===== config.mk =====
export PLATFORM = asap7
export DESIGN_NAME = branch_resolve_unit
export DESIGN_NICKNAME = d
export VERILOG_FILES = /design/src/rtl/branch_resolve_unit.sv
export SDC_FILE = /design/constraint.sdc
export NUM_CORES = 1
export LEC_CHECK = 0
export BUFFER_PORTS_ARGS = -buffer_cell BUFx2_ASAP7_75t_R
export CAP_MARGIN = 10
export CELL_PAD_IN_SITES_DETAIL_PLACEMENT = 1
export CELL_PAD_IN_SITES_GLOBAL_PLACEMENT = 2
export CORE_MARGIN = 2
export CORE_UTILIZATION = 43
export CORNER = TC
export DETAILED_ROUTE_END_ITERATION = 6
export PLACE_DENSITY = 0.84
export SLEW_MARGIN = 5
export SYNTH_ARGS = -nofsm -noshare
export SYNTH_HDL_FRONTEND = slang
export SYNTH_SLANG_ARGS = --single-unit

===== constraint.sdc =====
# times in ps, capacitances in fF
create_clock -name clk -period 910 [get_ports clk]
set_clock_uncertainty 10 [all_clocks]
set_input_delay 273 -clock clk [delete_from_list [all_inputs] [get_ports clk]]
set_output_delay 273 -clock clk [all_outputs]
set_load 5 [all_outputs]

===== src/rtl/branch_resolve_unit.sv =====
// Execute-side branch resolution: in-order queue of predicted branches matched
// against ALU outcomes, driving predictor training, redirect and wrong-path flush.
module branch_resolve_unit #(
  parameter int unsigned DEPTH = 4,
  parameter int unsigned CNT_W = 32
) (
  input  logic             clk,
  input  logic             reset_n,
  input  logic             pred_valid,
  output logic             pred_ready,
  input  logic [31:0]      pred_pc,
  input  logic             pred_taken,
  input  logic [31:0]      pred_target,
  input  logic             res_valid,
  input  logic             res_taken,
  input  logic [31:0]      res_target,
  output logic             update,
  output logic             actual_taken,
  output logic             mispredict,
  output logic [31:0]      redirect_pc,
  output logic [CNT_W-1:0] branch_cnt,
  output logic [CNT_W-1:0] mispredict_cnt,
  output logic             underflow_err
);

  localparam int unsigned       PTR_W    = $clog2(DEPTH);
  localparam logic [PTR_W:0]    FULL_CNT = (PTR_W + 1)'(DEPTH);
  localparam logic [CNT_W-1:0]  CNT_MAX  = '1;

  logic [31:0]      pc_mem     [DEPTH];
  logic [31:0]      target_mem [DEPTH];
  logic [DEPTH-1:0] taken_mem;

  logic [PTR_W-1:0] rd_ptr;
  logic [PTR_W-1:0] wr_ptr;
  logic [PTR_W:0]   count;

  logic        full;
  logic        push;
  logic        resolve;
  logic        mis;
  logic        head_taken;
  logic [31:0] head_pc;
  logic [31:0] head_target;
  logic [31:0] next_pc;

  assign pred_ready = !full;

  always_comb begin
    full        = (count == FULL_CNT);
    push        = pred_valid && !full;
    resolve     = res_valid && (count != '0);
    head_pc     = pc_mem[rd_ptr];
    head_target = target_mem[rd_ptr];
    head_taken  = taken_mem[rd_ptr];
    // Target only matters when both prediction and outcome are taken.
    mis         = resolve && ((res_taken != head_taken) ||
                              (res_taken && (res_target != head_target)));
    next_pc     = res_taken ? res_target : head_pc + 32'd4;
  end

  // Occupancy and pointers; a mispredict flushes everything including a same-cycle push.
  always_ff @(posedge clk or negedge reset_n) begin
    if (!reset_n) begin
      rd_ptr <= '0;
      wr_ptr <= '0;
      count  <= '0;
    end else if (mis) begin
      rd_ptr <= wr_ptr;
      count  <= '0;
    end else begin
      if (push)    wr_ptr <= wr_ptr + 1'b1;
      if (resolve) rd_ptr <= rd_ptr + 1'b1;
      if (push && !resolve)      count <= count + 1'b1;
      else if (!push && resolve) count <= count - 1'b1;
    end
  end

  always_ff @(posedge clk) begin
    if (push && !mis) begin
      pc_mem[wr_ptr]     <= pred_pc;
      target_mem[wr_ptr] <= pred_target;
      taken_mem[wr_ptr]  <= pred_taken;
    end
  end

  always_ff @(posedge clk or negedge reset_n) begin
    if (!reset_n) begin
      update         <= 1'b0;
      actual_taken   <= 1'b0;
      mispredict     <= 1'b0;
      redirect_pc    <= '0;
      branch_cnt     <= '0;
      mispredict_cnt <= '0;
      underflow_err  <= 1'b0;
    end else begin
      update     <= resolve;
      mispredict <= mis;
      if (resolve) begin
        actual_taken <= res_taken;
        redirect_pc  <= next_pc;
        if (branch_cnt != CNT_MAX) branch_cnt <= branch_cnt + 1'b1;
      end
      if (mis && (mispredict_cnt != CNT_MAX)) mispredict_cnt <= mispredict_cnt + 1'b1;
      if (res_valid && (count == '0)) underflow_err <= 1'b1;
    end
  end

endmodule


## Yosys cells after proc, flatten, opt, wreduce, memory -nomap -nowiden

Memory sizes are Yosys's and may differ from the RTL's.
Index checks and enable logic that the tools add are counted.

- Output and inout bits: 101
- Memories: 2
- Memory bits (writable): 256
- ROM bits: 0
- Logic and storage cells: 63
- Latch bits: 0
- Flip-flop bits (word level): 111

- Divide/modulo/power cells: 0
- Bitwise gates (word level): 1
- Equal/unequal tests: 5
- Order comparisons: 3
- Add/subtract/negate cells: 7
- Shift-type cells: 0
- Muxes and demuxes: 13
- Reduce and logical (&&, ||, !) cells: 21
- $mul: 0

Memory list:

| memory | depth | width | read ports | clocked after Yosys merged registers in | wr ports | line | text |
|---|---|---|---|---|---|---|---|
| pc_mem | 4 | 32 | 1 | 0 | 1 | 30 | `logic [31:0] pc_mem [DEPTH];` |
| target_mem | 4 | 32 | 1 | 0 | 1 | 31 | `logic [31:0] target_mem [DEPTH];` |

Operators with widths:

| kind | number |
|---|---|
| 32-bit by 1-bit adder with 32-bit output (second input constant) | 2 |
| 32-bit inequality test (second input constant) | 2 |
| 32-bit by 3-bit adder with 32-bit output (second input constant) | 1 |
| 32-bit 2-to-1 mux | 1 |
| 32-bit inequality test | 1 |
| 1-bit logical AND | 10 |
| 3-bit 2-to-1 mux | 3 |
| 2-bit by 3-bit < comparator with 1-bit output (second input constant) | 2 |
| 3-bit nonzero test | 2 |
| 2-bit by 1-bit adder with 2-bit output (second input constant) | 2 |
| 4-bit bitwise mux | 1 |
| 1-bit logical NOT | 4 |
| 1-bit 2-to-1 mux | 4 |
| 2-bit 2-to-1 mux | 2 |
| 2-bit AND reduction | 2 |
| 3-bit by 1-bit adder with 3-bit output (second input constant) | 1 |
| 3-bit == test (second input constant) | 1 |
| 3-bit logical NOT | 1 |
| 3-bit by 1-bit subtractor with 3-bit output (second input constant) | 1 |
| 1-bit binary-select mux with 2-bit select | 1 |
| 1-bit demux with 2-bit select | 1 |
| 2-bit by 1-bit >= comparator with 1-bit output (second input constant) | 1 |
| 2-bit nonzero test | 1 |
| 1-bit logical OR | 1 |
| 2 further kinds | 2 |

## Logic depth before layout (Yosys ltp)

Gate-level depths: netlist (run 1).

- Depth after elaboration: 9
- Gate-level depth with buffers: 14

## Worst setup path before layout (run 1)

No wires, ideal clock.

- Path type: input -> register
- Start point: input port res_target[8]
- End point: register mispredict_cnt[28]
- Slack: 313.9 ps
- Data required time: 872.0 ps
- Cell stages on the path: 11
- Data arrival time: 558.2 ps
- Path through: NOR2x1 > OA211x2 > AO21x1 > OR5x1 > NOR3x1 > AND4x2 > AO21x1 > BUFx3 > BUFx3 > OR3x1 > XNOR2x1

- Word-level cells in the longest chain between the ends: 5

Ends and longest elaborated chain:

| item | line | text |
|---|---|---|
| from (decl) | 16 | `input logic [31:0] res_target,` |
| 32-bit inequality test | 58 | `(res_taken && (res_target != head_target)));` |
| 1-bit logical AND | 58 |  |
| 1-bit logical OR | 57 | `mis = resolve && ((res_taken != head_taken) \|\|` |
| 1-bit logical AND | 57 |  |
| 1-bit logical AND | 104 | `if (mis && (mispredict_cnt != CNT_MAX)) mispredict_cnt <= mispredict_cnt + 1'b1;` |
| to (signal assigned) | 104 |  |
| to (decl) | 22 | `output logic [CNT_W-1:0] mispredict_cnt,` |

No other way between the ends.
A chain may end at the register's enable or synchronous reset.

## Worst setup path after layout (run 1)

- Start point: register rd_ptr[0]
- End point: memory target_mem[0][23]

- Word-level cells in the longest chain between the ends: 9
- Elaborated cells between the ends (all ways): 12
- Classes of those cells: 2 x eq/ne; 4 x mux; 5 x reduce/logical; 1 x memory

Ends and longest elaborated chain:

| item | line | text |
|---|---|---|
| from (decl) | 34 | `logic [PTR_W-1:0] rd_ptr;` |
| from (signal assigned) | 69 | `rd_ptr <= wr_ptr;` |
| from (signal assigned) | 73 | `if (resolve) rd_ptr <= rd_ptr + 1'b1;` |
| memory 4 x 32 bit / 1-bit binary-select mux with 2-bit select (equally long branches) | -- |  |
| 32-bit inequality test / 1-bit 2-to-1 mux (equally long branches) | 58, 55 |  |
| 1-bit logical AND / 1-bit inequality test (equally long branches) | 58, 57 |  |
| 1-bit logical OR * | 57 |  |
| 1-bit logical AND * | 57 |  |
| 1-bit logical NOT * | 80 | `if (push && !mis) begin` |
| 1-bit logical AND * | 80 |  |
| 1-bit 2-to-1 mux * | 80 |  |
| 1-bit 2-to-1 mux (implied by the code) * | 82 | `target_mem[wr_ptr] <= pred_target;` |
| to (decl) | 31 |  |

Mark *: on every way between the ends. The rest lies on a longest branch, timed or not. The select of a mux whose other input is x is not followed.

==> results.yml, run 1 <==
yosys:
  ys_types: 51
  syn_avg_cell_area_um2: 0.133
  yosysWarnings: 1
  ys_seq_area_share_pct: 43.9
  synth-seq-cells: 367
  netlist_area_um2: 265
  async_flop_share_pct: 29.2
  dominantRegCellSynth: "DFFHQNx1"
  syn_inst: 1985
setup_path:
  crit_end: "target_mem[0][23]"
  crit_slowest_cell: "DFFASRHQNx1"
  worst-r2r-setup-slack_ps: 175
  cp.required_ps: 986
  rr_worst_depth: 11
  critical_path.max_fanout: 163
  criticalPathCategory: "reg2reg"
  cp_num_buf_inv: 2
  r2r-start: "rd_ptr[0]"
  startpoint: "rd_ptr[0]"
  timing.rr.end: "target_mem[0][23]"
  worstPathCellList: "BUFx10, AND2x2, AO21x1, NAND3x1, AND5x1, AND5x1, AND3x1, AO22x2, BUFx10, NOR2x1, AO21x1"
  crit_cells: 11
  cp-start-kind: "register"
  cp_slowest_stage_delay_ps: 76
  critPathTopFamily: "simple AND/OR/NAND/NOR gates"
  critPathArrivalTime_ps: 810
  end_kind: "register"
cts:
  tritoncts: "done"
  htree_levels: 1
  cts_resized: 0
  cts_setup_buffers: 0
  postCtsHoldBufs: 0
  cts_buffers: 22
  root_buffer: "BUFx8"
  clockBufferDepth: 3
  clock_sinks: 367
  clk_latency_ps: 101
  clkTransAtPathRegs_ps: 17
sta:
  drv_slew: 49
  period_needed_ps: 735
  fin_tns_setup_ps: 0
  relSlewSlack_pct: -10.2
  hold_violations: 0
  worst_slack_ps: 175
  finalCritPeriodShare_pct: 80.8
  timing.hold.ws_ps: 46.4
  setup_violations: 0
  tightest_slew_ps: 353
  rsz0062_at_grt: "no"
  fmax_mhz: 1360
status:
  status: "complete, but fails checks"
  violations: "slew limit"
global_route:
  grt_first_pass_wirelength_mm: 9.70
  grtUsagem4_pct: 2.62
  grt-ovfl-total: 0
  grt.m3_usage_pct: 18.4
  m2_usage_pct: 21.5
  grt_pass1_vias: 16800
  grtUsageTotal_pct: 9.12
  grt_max_degree: 164
  grt_busiest_layer: "M2"
floorplanning:
  die_y_um: 28.8
  initial_core_util_pct: 43.6
  num_rows: 91
  die-area_um2: 830
  ios: 203
  die_w_um: 28.8
  core_um2: 608
routing:
  dr.first_iter.drc_count: 524
  remaining_drc_errors: 0
  post_drt_wl_per_cell_um: 2.69
  vias: 17900
  ant_nets: 0
  first_pass_iters: 4
  wl_mm: 6.49
  via_per_inst: 7.44
placement:
  port_buffers: 202
  hpwl_mm: 4.63
  dp_slack_ps: 180
  gp_congestion: 0.569
final_layout:
  drive_above_1_share_pct: 25.9
  areaGrowthSynthToFinish_pct: 9.72
  nets: 2313
  diodes: 0
pwr:
  p_leak_nw: 224
  p_per_area_nw_per_um2: 9090
  peakVddDrop_v: 0.00434
hold_path:
  hold_class: "reg2reg"
run:
  cap_violations: 0
==> final cells by class <==
class                           instances  area (um^2)
Tap cell                              182         5.31
Multi-Input combinational cell       1278          128
Sequential cell                       367          116
Inverter                              216         9.55
Tie cell                              107         4.68
Timing Repair Buffer                  218         16.7
Clock inverter                          5        0.962
Fill cell                            3939          317
Clock buffer                           34         8.70
==> cell usage after synthesis (3+ instances only) <==
library cell	count	share of area, %
OR3x1	53	1.8
XOR2x2	6	0.36
AND5x1	7	0.31
OA21x2	15	0.58
OAI21x1	51	2.2
OR5x1	14	0.62
DFFHQNx1	260	29
AO21x1	331	11
DFFASRHQNx1	107	15
AOI211x1	5	0.33
AOI22x1	6	0.33
NOR3x1	3	0.18
AND4x1	11	0.42
AO22x2	4	0.22
OA211x2	99	4.4
AOI221x1	3	0.23
OR2x2	54	1.8
NOR2x1	275	9.1
INVx1	213	3.5
AOI21x1	31	1.4
NAND2x1	96	3.2
OA22x2	3	0.17
BUFx3	26	0.86
AND4x2	3	0.13
AO221x1	10	0.55
BUFx4f	12	0.53
BUFx2	75	2.1
AND3x1	35	1.2
BUFx6f	10	0.55
NAND3x1	6	0.36
AND2x2	52	1.7
XNOR2x1	4	0.26
OR4x1	17	0.66
XNOR2x2	65	3.9
==> worst min path at each step <==
| stage | startpoint | endpoint | slack (ps) | cells past startpoint |
|---|---|---|---|---|
| after detailed placement | underflow_err | underflow_err | 47 | 1 |
| final | underflow_err | underflow_err | 46 | 1 |
| after floorplan | underflow_err | underflow_err | 43 | 1 |
| after CTS | underflow_err | underflow_err | 47 | 1 |
| after global routing | underflow_err | underflow_err | 49 | 1 |
| after global placement | underflow_err | underflow_err | 46 | 1 |
==> state kept, by name, indices dropped and copies added, names as in the netlist, 2 cells and up <==
register and flops:
pc_mem 128, mispredict_cnt 32, taken_mem 4, target_mem 128, wr_ptr 2, branch_cnt 32
rd_ptr 2, redirect_pc 32, count 3
==> cell usage in the layout (no fill, tap or decap), drive strengths merged <==
cell type and instances:
AND5 8, OR5 14, AND2 53, XOR2 6, AO22 5, AOI211 5
OA21 15, XNOR2 69, NOR2 277, NOR3 3, DFFHQN 260, AOI22 6
OR2 55, DFFASRHQN 107, AOI21 31, AOI221 3, AO211 2, AO221 10
OR3 55, NAND2 96, OAI21 51, OA222 2, AO31 1, CKINVDC 2
AND4 14, INV 219, AND3 37, FA 1, AO32 1, TIEHI 107
OA22 3, OA211 99, AO21 332, NAND3 6, BUF 252, OR4 18
==> power by group <==
group / internal, mW / leakage (nW) / switching [mW]
sequential: 0.839 / 78.4 / 0.159
clock: 0.204 / 14.2 / 0.175
combinational: 0.624 / 131 / 0.642
==> layer usage <==
layer  part of all wire [%]  routed length, um
M2                       41               2630
M3                       47               3060
M4                      9.2                596
M5                      3.1                203
M6                        0                  0
M7                        0                  0
==> cell families (layout without fill, tap and decap cells) <==
family,Yosys count,after routing,share of synthesized area [%]
flip-flops,367,367,43.9
buffers and inverters,339,473,7.61
XOR/XNOR,75,75,4.56
other,1,107,0.0165
AND/OR/NAND/NOR,636,636,22.0
AO/OA/AOI/OAI,566,566,21.8
adder cells (fa/ha/maj),1,1,0.0771
==> worst reg2reg max path, delay by kind of cell, from the launching register on <==
family	cells	stage delay [ps]
buffers and inverters	2	102
and+or+nand+nor	6	416
AOI/OAI and AO/OA	3	125
DFF	1	76
==> stage by stage <==
stage,cell area [um^2],utilization [%],instances,total power [mW]
2_1_floorplan,269,-,2091,2.12
3_3_place_gp,281,46.2,2368,2.26
3_5_place_dp,281,46.2,2368,2.28
4_1_cts,291,47.8,2407,2.65
5_1_grt,291,47.8,2407,2.74
6_report,291,47.8,2407,2.64
Power figures use the tool's default switching activity.
==> run 2: changes to the inputs <==
--- a/config.mk
+++ b/config.mk
@@ -5,15 +5,16 @@
 export SDC_FILE = /design/constraint.sdc
 export NUM_CORES = 1
 export LEC_CHECK = 0
+export ABC_AREA = 1
 export BUFFER_PORTS_ARGS = -buffer_cell BUFx2_ASAP7_75t_R
 export CAP_MARGIN = 10
 export CELL_PAD_IN_SITES_DETAIL_PLACEMENT = 1
 export CELL_PAD_IN_SITES_GLOBAL_PLACEMENT = 2
 export CORE_MARGIN = 2
-export CORE_UTILIZATION = 43
+export CORE_UTILIZATION = 40
 export CORNER = TC
 export DETAILED_ROUTE_END_ITERATION = 6
-export PLACE_DENSITY = 0.84
+export PLACE_DENSITY = 0.79
 export SLEW_MARGIN = 5
 export SYNTH_ARGS = -nofsm -noshare
 export SYNTH_HDL_FRONTEND = slang
==> constraint.sdc (replaced) <==
# times in ps, capacitances in fF
create_clock -name clk -period 730 [get_ports clk]
set_clock_uncertainty 10 [all_clocks]
set_input_delay 219 -clock clk [delete_from_list [all_inputs] [get_ports clk]]
set_output_delay 219 -clock clk [all_outputs]
set_load 5 [all_outputs]
==> results.yml, run 2 <==
final_layout:
  nFillCells: 5926
  diodes: 0
  final_cell_mix: "OAI21x1, INVx1, NAND2x1, NAND3x1, DFFHQNx1"
  drive_above_1_share_pct: 13.6
  nets: 3255
  final_common_cell: "OAI21x1"
  areaGrowthSynthToFinish_pct: 5.82
  reg.largest.list: "pc_mem: 128 flops, target_mem: 128 flops"
  finalNonFillerCells: 3450
setup_path:
  cp_num_buf_inv: 5
  rr_worst_depth: 16
  cp_slowest_stage_delay_ps: 125
  cp.required_ps: 791
  crit_end: "mispredict_cnt[6]"
  crit_cells: 16
  end_kind: "register"
  crit_top_cell: "NOR2x1"
  r2r-start: "rd_ptr[1]"
  critical_path.max_fanout: 145
  timing.rr.end: "mispredict_cnt[6]"
  worst-r2r-setup-slack_ps: -168
  criticalPathCategory: "reg2reg"
  crit_slowest_cell: "NAND2x1"
  worstPathCellList: "BUFx24, NAND2x1, INVx1, NOR2x1, OAI21x1, NAND2x1, NOR2x1, NAND2x1, NOR2x1, NAND3x1, OAI21x1, BUFx6f, NOR2x1, INVx1, BUFx3, OAI21x1"
  cp-start-kind: "register"
  critPathTopFamily: "simple AND/OR/NAND/NOR gates"
  critPathArrivalTime_ps: 959
  startpoint: "rd_ptr[1]"
cts:
  clkTransAtPathRegs_ps: 16
  root_buffer: "BUFx8"
  clockBufferDepth: 3
  clock_sinks: 367
  cts_buffers: 23
  htree_levels: 1
  clk_latency_ps: 100
  tritoncts: "done"
  cts_resized: 0
  cts_setup_buffers: 0
  postCtsHoldBufs: 0
yosys:
  netlist_area_um2: 372
  yosysTopAreaCell: "DFFHQNx1"
  synth-seq-cells: 367
  synth.most_common_cell: "OAI21x1"
  synth_area_leaders: "DFFHQNx1, OAI21x1, NAND3x1, NAND2x1, DFFASRHQNx1"
  syn_inst: 3026
  async_flop_share_pct: 29.2
  syn_avg_cell_area_um2: 0.123
  ys_types: 45
  ys_seq_area_share_pct: 31.3
  yosys.area.top_type_share_pct: 20.4
  yosys-top-cells-count: "OAI21x1, INVx1, NAND2x1"
  yosysWarnings: 1
  dominantRegCellSynth: "DFFHQNx1"
hold_path:
  hp-start: "branch_cnt[30]"
  hold_class: "reg2reg"
global_route:
  grtUsageTotal_pct: 9.71
  grt-ovfl-total: 0
  grt_max_degree: 146
  grt_pass1_vias: 24800
  grt_first_pass_wirelength_mm: 14.6
sta:
  hold_violations: 0
  finalCritPeriodShare_pct: 123
  rsz0062_at_grt: "no"
  drv_slew: 103
  tightest_slew_ps: 717
  relSlewSlack_pct: -124
  fin_tns_setup_ps: -41570
  timing.hold.ws_ps: 46.2
  fmax_mhz: 1110
  period_needed_ps: 898
  setup_violations: 300
  worst_slack_ps: -168
status:
  violations: "slew limit, setup timing"
  status: "complete, but fails checks"
floorplanning:
  die_y_um: 34.5
  num_rows: 112
  initial_core_util_pct: 40.4
  die-area_um2: 1190
  core_um2: 919
  die_w_um: 34.5
  ios: 203
pwr:
  p_per_area_nw_per_um2: 10300
  peakVddDrop_v: 0.00650
  p_leak_nw: 281
placement:
  hpwl_mm: 6.74
  place_inst: 3408
  gp_congestion: 0.558
  port_buffers: 202
run:
  cap_violations: 0
routing:
  remaining_drc_errors: 0
  first_pass_iters: 4
  via_per_inst: 7.57
  ant_nets: 0
  post_drt_wl_per_cell_um: 2.86
  vias: 26100
  wl_mm: 9.85
  dr.first_iter.drc_count: 353
-- run 2: changes by cell type after synthesis, moves of 48 or more --
cell,change
INVx1,+267
NOR2x1,-48
AO21x1,-205
AOI21x1,+52
OAI21x1,+444
OR2x2,-53
OA211x2,-98
XNOR2x2,-63
BUFx2,+89
NAND3x1,+270
NAND2x1,+374
-- run 2: kinds of logic after synthesis --
| family | Yosys count | synth area share [%] |
|---|---|---|
| buf+inv | 742 | 11.6 |
| simple gates | 1084 | 31.2 |
| compound gates | 792 | 24.1 |
| other cells | 1 | 0.0118 |
| flops | 367 | 31.3 |
| xor+xnor | 39 | 1.68 |
| fa+ha+maj | 1 | 0.0549 |
-- run 2: worst min path at each step --
stage / end / slack, ps / cells after the start
after floorplan: underflow_err / 44 / 1
after global placement: underflow_err / 46 / 1
after detailed placement: underflow_err / 47 / 1
after CTS: underflow_err / 46 / 1
after global routing: branch_cnt[30] / 49 / 1
final: branch_cnt[30] / 46 / 1
-- run 2: worst register-to-register path: stages (launching register included) --
cell and delay (ps):
DFFASRHQNx1 85, BUFx24 51, NAND2x1 347, INVx1 25, NOR2x1 16, OAI21x1 21, NAND2x1 26, NOR2x1 17
NAND2x1 21, NOR2x1 23, NAND3x1 22, OAI21x1 20, BUFx6f 33, NOR2x1 57, INVx1 12, BUFx3 52
OAI21x1 36
-- run 2: cell type report --
| type | instances | area [um^2] | share of cell area, % |
|---|---|---|---|
| Multi-Input combinational cell | 1916 | 212 | 54.0 |
| Sequential cell | 367 | 116 | 29.6 |
| Inverter | 482 | 21.3 | 5.42 |
| Timing Repair Buffer | 255 | 21.2 | 5.38 |
| Clock buffer | 31 | 8.53 | 2.17 |
| Tap cell | 281 | 8.19 | 2.08 |
| Tie cell | 107 | 4.68 | 1.19 |
| Clock inverter | 11 | 0.831 | 0.211 |
-- run 2: power by group --
part | switching, mW | leakage [nW] | internal (mW)
registers | 0.136 | 77.0 | 0.995
clock network | 0.231 | 14.2 | 0.252
logic | 1.67 | 190 | 0.772
total | 2.04 | 281 | 2.02
-- run 2: per-stage QoR --
step / power (mW) / util, % / instance area [um^2] / worst slack [ps]
3_3_place_gp: 3.55 / 41.8 / 384 / 103
4_1_cts: 4.06 / 42.8 / 393 / 114
6_report: 4.06 / 42.8 / 393 / -168
2_1_floorplan: 3.28 / - / 376 / 227
3_5_place_dp: 3.58 / 41.8 / 384 / 98.4
5_1_grt: 4.20 / 42.8 / 393 / 62.3
-- run 2: per-layer routing --
metal / routed length, um / track usage, % / vias to the layer above / share of wire (%)
M3: 4920 / 20.7 / 1095 / 50
M2: 3900 / 22.2 / 15200 / 40
M6: 0 / 0 / 0 / 0
M7: 0 / 0 / - / 0
M1: - / - / 9701 / -
M4: 789 / 2.33 / 151 / 8.0
M5: 243 / 1.59 / 0 / 2.5
==> run 3: changes to the inputs <==
--- a/config.mk
+++ b/config.mk
@@ -11,10 +11,10 @@
 export CELL_PAD_IN_SITES_DETAIL_PLACEMENT = 1
 export CELL_PAD_IN_SITES_GLOBAL_PLACEMENT = 2
 export CORE_MARGIN = 2
-export CORE_UTILIZATION = 40
+export CORE_UTILIZATION = 36
 export CORNER = TC
 export DETAILED_ROUTE_END_ITERATION = 6
-export PLACE_DENSITY = 0.79
+export PLACE_DENSITY = 0.75
 export SLEW_MARGIN = 5
 export SYNTH_ARGS = -nofsm -noshare
 export SYNTH_HDL_FRONTEND = slang
==> constraint.sdc (replaced) <==
# times in ps, capacitances in fF
create_clock -name clk -period 755 [get_ports clk]
set_clock_uncertainty 10 [all_clocks]
set_input_delay 226.5 -clock clk [delete_from_list [all_inputs] [get_ports clk]]
set_output_delay 226.5 -clock clk [all_outputs]
set_load 5 [all_outputs]
==> results.yml, run 3 (same netlist as run 2, synthesis figures left out) <==
pwr:
  p_leak_nw: 281
  power_frac_comb_pct: 59.3
  switchingPower_mw: 1.96
  seqPwrFrac_pct: 27.8
  p_int_mw: 1.97
  peakVddDrop_v: 0.00583
  p_clk_share_pct: 12.9
  p_per_area_nw_per_um2: 9980
  switching_share_pct: 49.9
setup_path:
  cp.required_ps: 831
  worstPathCellList: "BUFx10, NAND2x1, INVx1, NOR2x1, OAI21x1, NAND2x1, NOR2x1, NAND2x1, NOR3x1, NAND3x1, AOI21x1, BUFx6f, NAND3x1, NAND2x1"
  crit_slowest_cell: "DFFASRHQNx1"
  crit_top_cell: "NAND2x1"
  rr_worst_depth: 14
  critical_path.max_fanout: 95
  cp-start-kind: "register"
  criticalPathCategory: "reg2reg"
  critPathArrivalTime_ps: 768
  cp_slowest_stage_delay_ps: 83
  end_kind: "register"
hold_path:
  holdPathStages: 1
  hold_class: "reg2reg"
routing:
  dr.first_iter.drc_count: 272
  first_pass_iters: 4
  post_drt_wl_per_cell_um: 2.84
  wl_mm: 9.82
  vias: 25500
  m3WireLength_mm: 4.84
  via_per_inst: 7.40
  ant_nets: 0
  remaining_drc_errors: 0
  wl_m4_um: 691
  routedLengthm2_mm: 4.02
sta:
  fin_tns_setup_ps: 0
  finalCritPeriodShare_pct: 91.7
  hold_violations: 0
  fmax_mhz: 1440
  tightest_slew_ps: 307
  relSlewSlack_pct: 3.91
  period_needed_ps: 693
  setup_violations: 0
  drv_slew: 0
  rsz0062_at_grt: "no"
  timing.hold.ws_ps: 44.9
floorplanning:
  core_um2: 1020
  ios: 203
  num_rows: 118
  die-area_um2: 1310
  die_y_um: 36.1
  initial_core_util_pct: 36.4
  die_w_um: 36.1
cts:
  tritoncts: "done"
  clockBufferDepth: 3
  clock_sinks: 367
  cts_setup_buffers: 0
  clkTransAtPathRegs_ps: 17
  cts_buffers: 24
  cts_resized: 0
  htree_levels: 1
  clk_latency_ps: 99
  postCtsHoldBufs: 0
  root_buffer: "BUFx8"
run:
  cap_violations: 0
global_route:
  grtUsageTotal_pct: 8.82
  grt_pass1_vias: 24600
  grt-ovfl-total: 0
  grt_max_degree: 109
  grt_first_pass_wirelength_mm: 14.6
final_layout:
  final_common_cell: "OAI21x1"
  reg.largest.list: "pc_mem: 128 flops, target_mem: 128 flops"
  final_cell_mix: "OAI21x1, INVx1, NAND2x1, NAND3x1, DFFHQNx1"
  final_util_pct: 38.5
  finalInstanceArea_um2: 394
  nets: 3242
  nFillCells: 6249
  diodes: 0
  drive_above_1_share_pct: 13.2
  finalNonFillerCells: 3453
  areaGrowthSynthToFinish_pct: 5.94
placement:
  port_buffers: 202
  place_inst: 3408
  gp_congestion: 0.554
  hpwl_mm: 6.65
  post_dp_cell_area_um2: 383
status:
  status: "finished, final reports clean"
==> run 3: cell types whose count changed in the layout (fill, tap and decap cells not counted), moves of 3 or more <==
| cell | previous run | this run |
|---|---|---|
| INVx3 | 9 | 5 |
| BUFx3 | 31 | 19 |
| BUFx6f | 19 | 14 |
| BUFx5 | 3 | 0 |
| BUFx4f | 1 | 5 |
| BUFx10 | 3 | 8 |
==> run 3: through the flow <==
step / power (mW) / worst slack (ps)
after floorplan: 3.17 / 245
after global placement: 3.42 / 124
after detailed placement: 3.45 / 125
after CTS: 3.95 / 123
after global routing: 4.09 / 83.5
final: 3.93 / 62.3
==> run 3: worst max-delay path: cells and delay by family (launching register included) <==
kind / cells / cell delay (ps)
and+or+nand+nor: 9 / 243
DFF: 1 / 83
AOI/OAI and AO/OA: 2 / 65
buffers and inverters: 3 / 128
==> run 3: final cells by class <==
type,instances,area [um^2],share of cell area [%]
sequential,367,116,29.5
multi-input combinational,1916,212,53.9
clock inverter,6,0.452,0.115
tap,296,8.63,2.19
timing repair buffer,241,20.0,5.08
inverter,482,21.3,5.42
tie,107,4.68,1.19
clock buffer,38,10.1,2.57
==> run 3: power groups by stage <==
| stage | combinational [mW] | sequential (mW) | clock [mW] |
|---|---|---|---|
| after CTS | 2.34 | 1.10 | 0.515 |
| after global placement | 2.31 | 1.11 | 0 |
| after detailed placement | 2.33 | 1.12 | 0 |
| final | 2.33 | 1.09 | 0.506 |
| after floorplan | 2.08 | 1.10 | 0 |
| after global routing | 2.45 | 1.11 | 0.531 |
==> run 3: final timing paths <==
path                               start                 end  slack (ps)
max                            rd_ptr[1]       pc_mem[2][21]          62
min                        underflow_err       underflow_err          45
max reg2reg                    rd_ptr[1]       pc_mem[2][21]          62
min reg2reg                underflow_err       underflow_err          45
max in group asynchronous        reset_n     redirect_pc[31]         456
min in group asynchronous        reset_n  mispredict_cnt[12]         139
==> run 3: metal layers <==
| metal | global-route usage [%] | up-vias | share of wire, % |
|---|---|---|---|
| M1 | - | 9677 | - |
| M2 | 20.5 | 14800 | 41 |
| M3 | 18.5 | 943 | 49 |
| M4 | 2.14 | 130 | 7.0 |
| M5 | 1.51 | 0 | 2.7 |
| M6 | 0 | 0 | 0 |
| M7 | 0 | - | 0 |
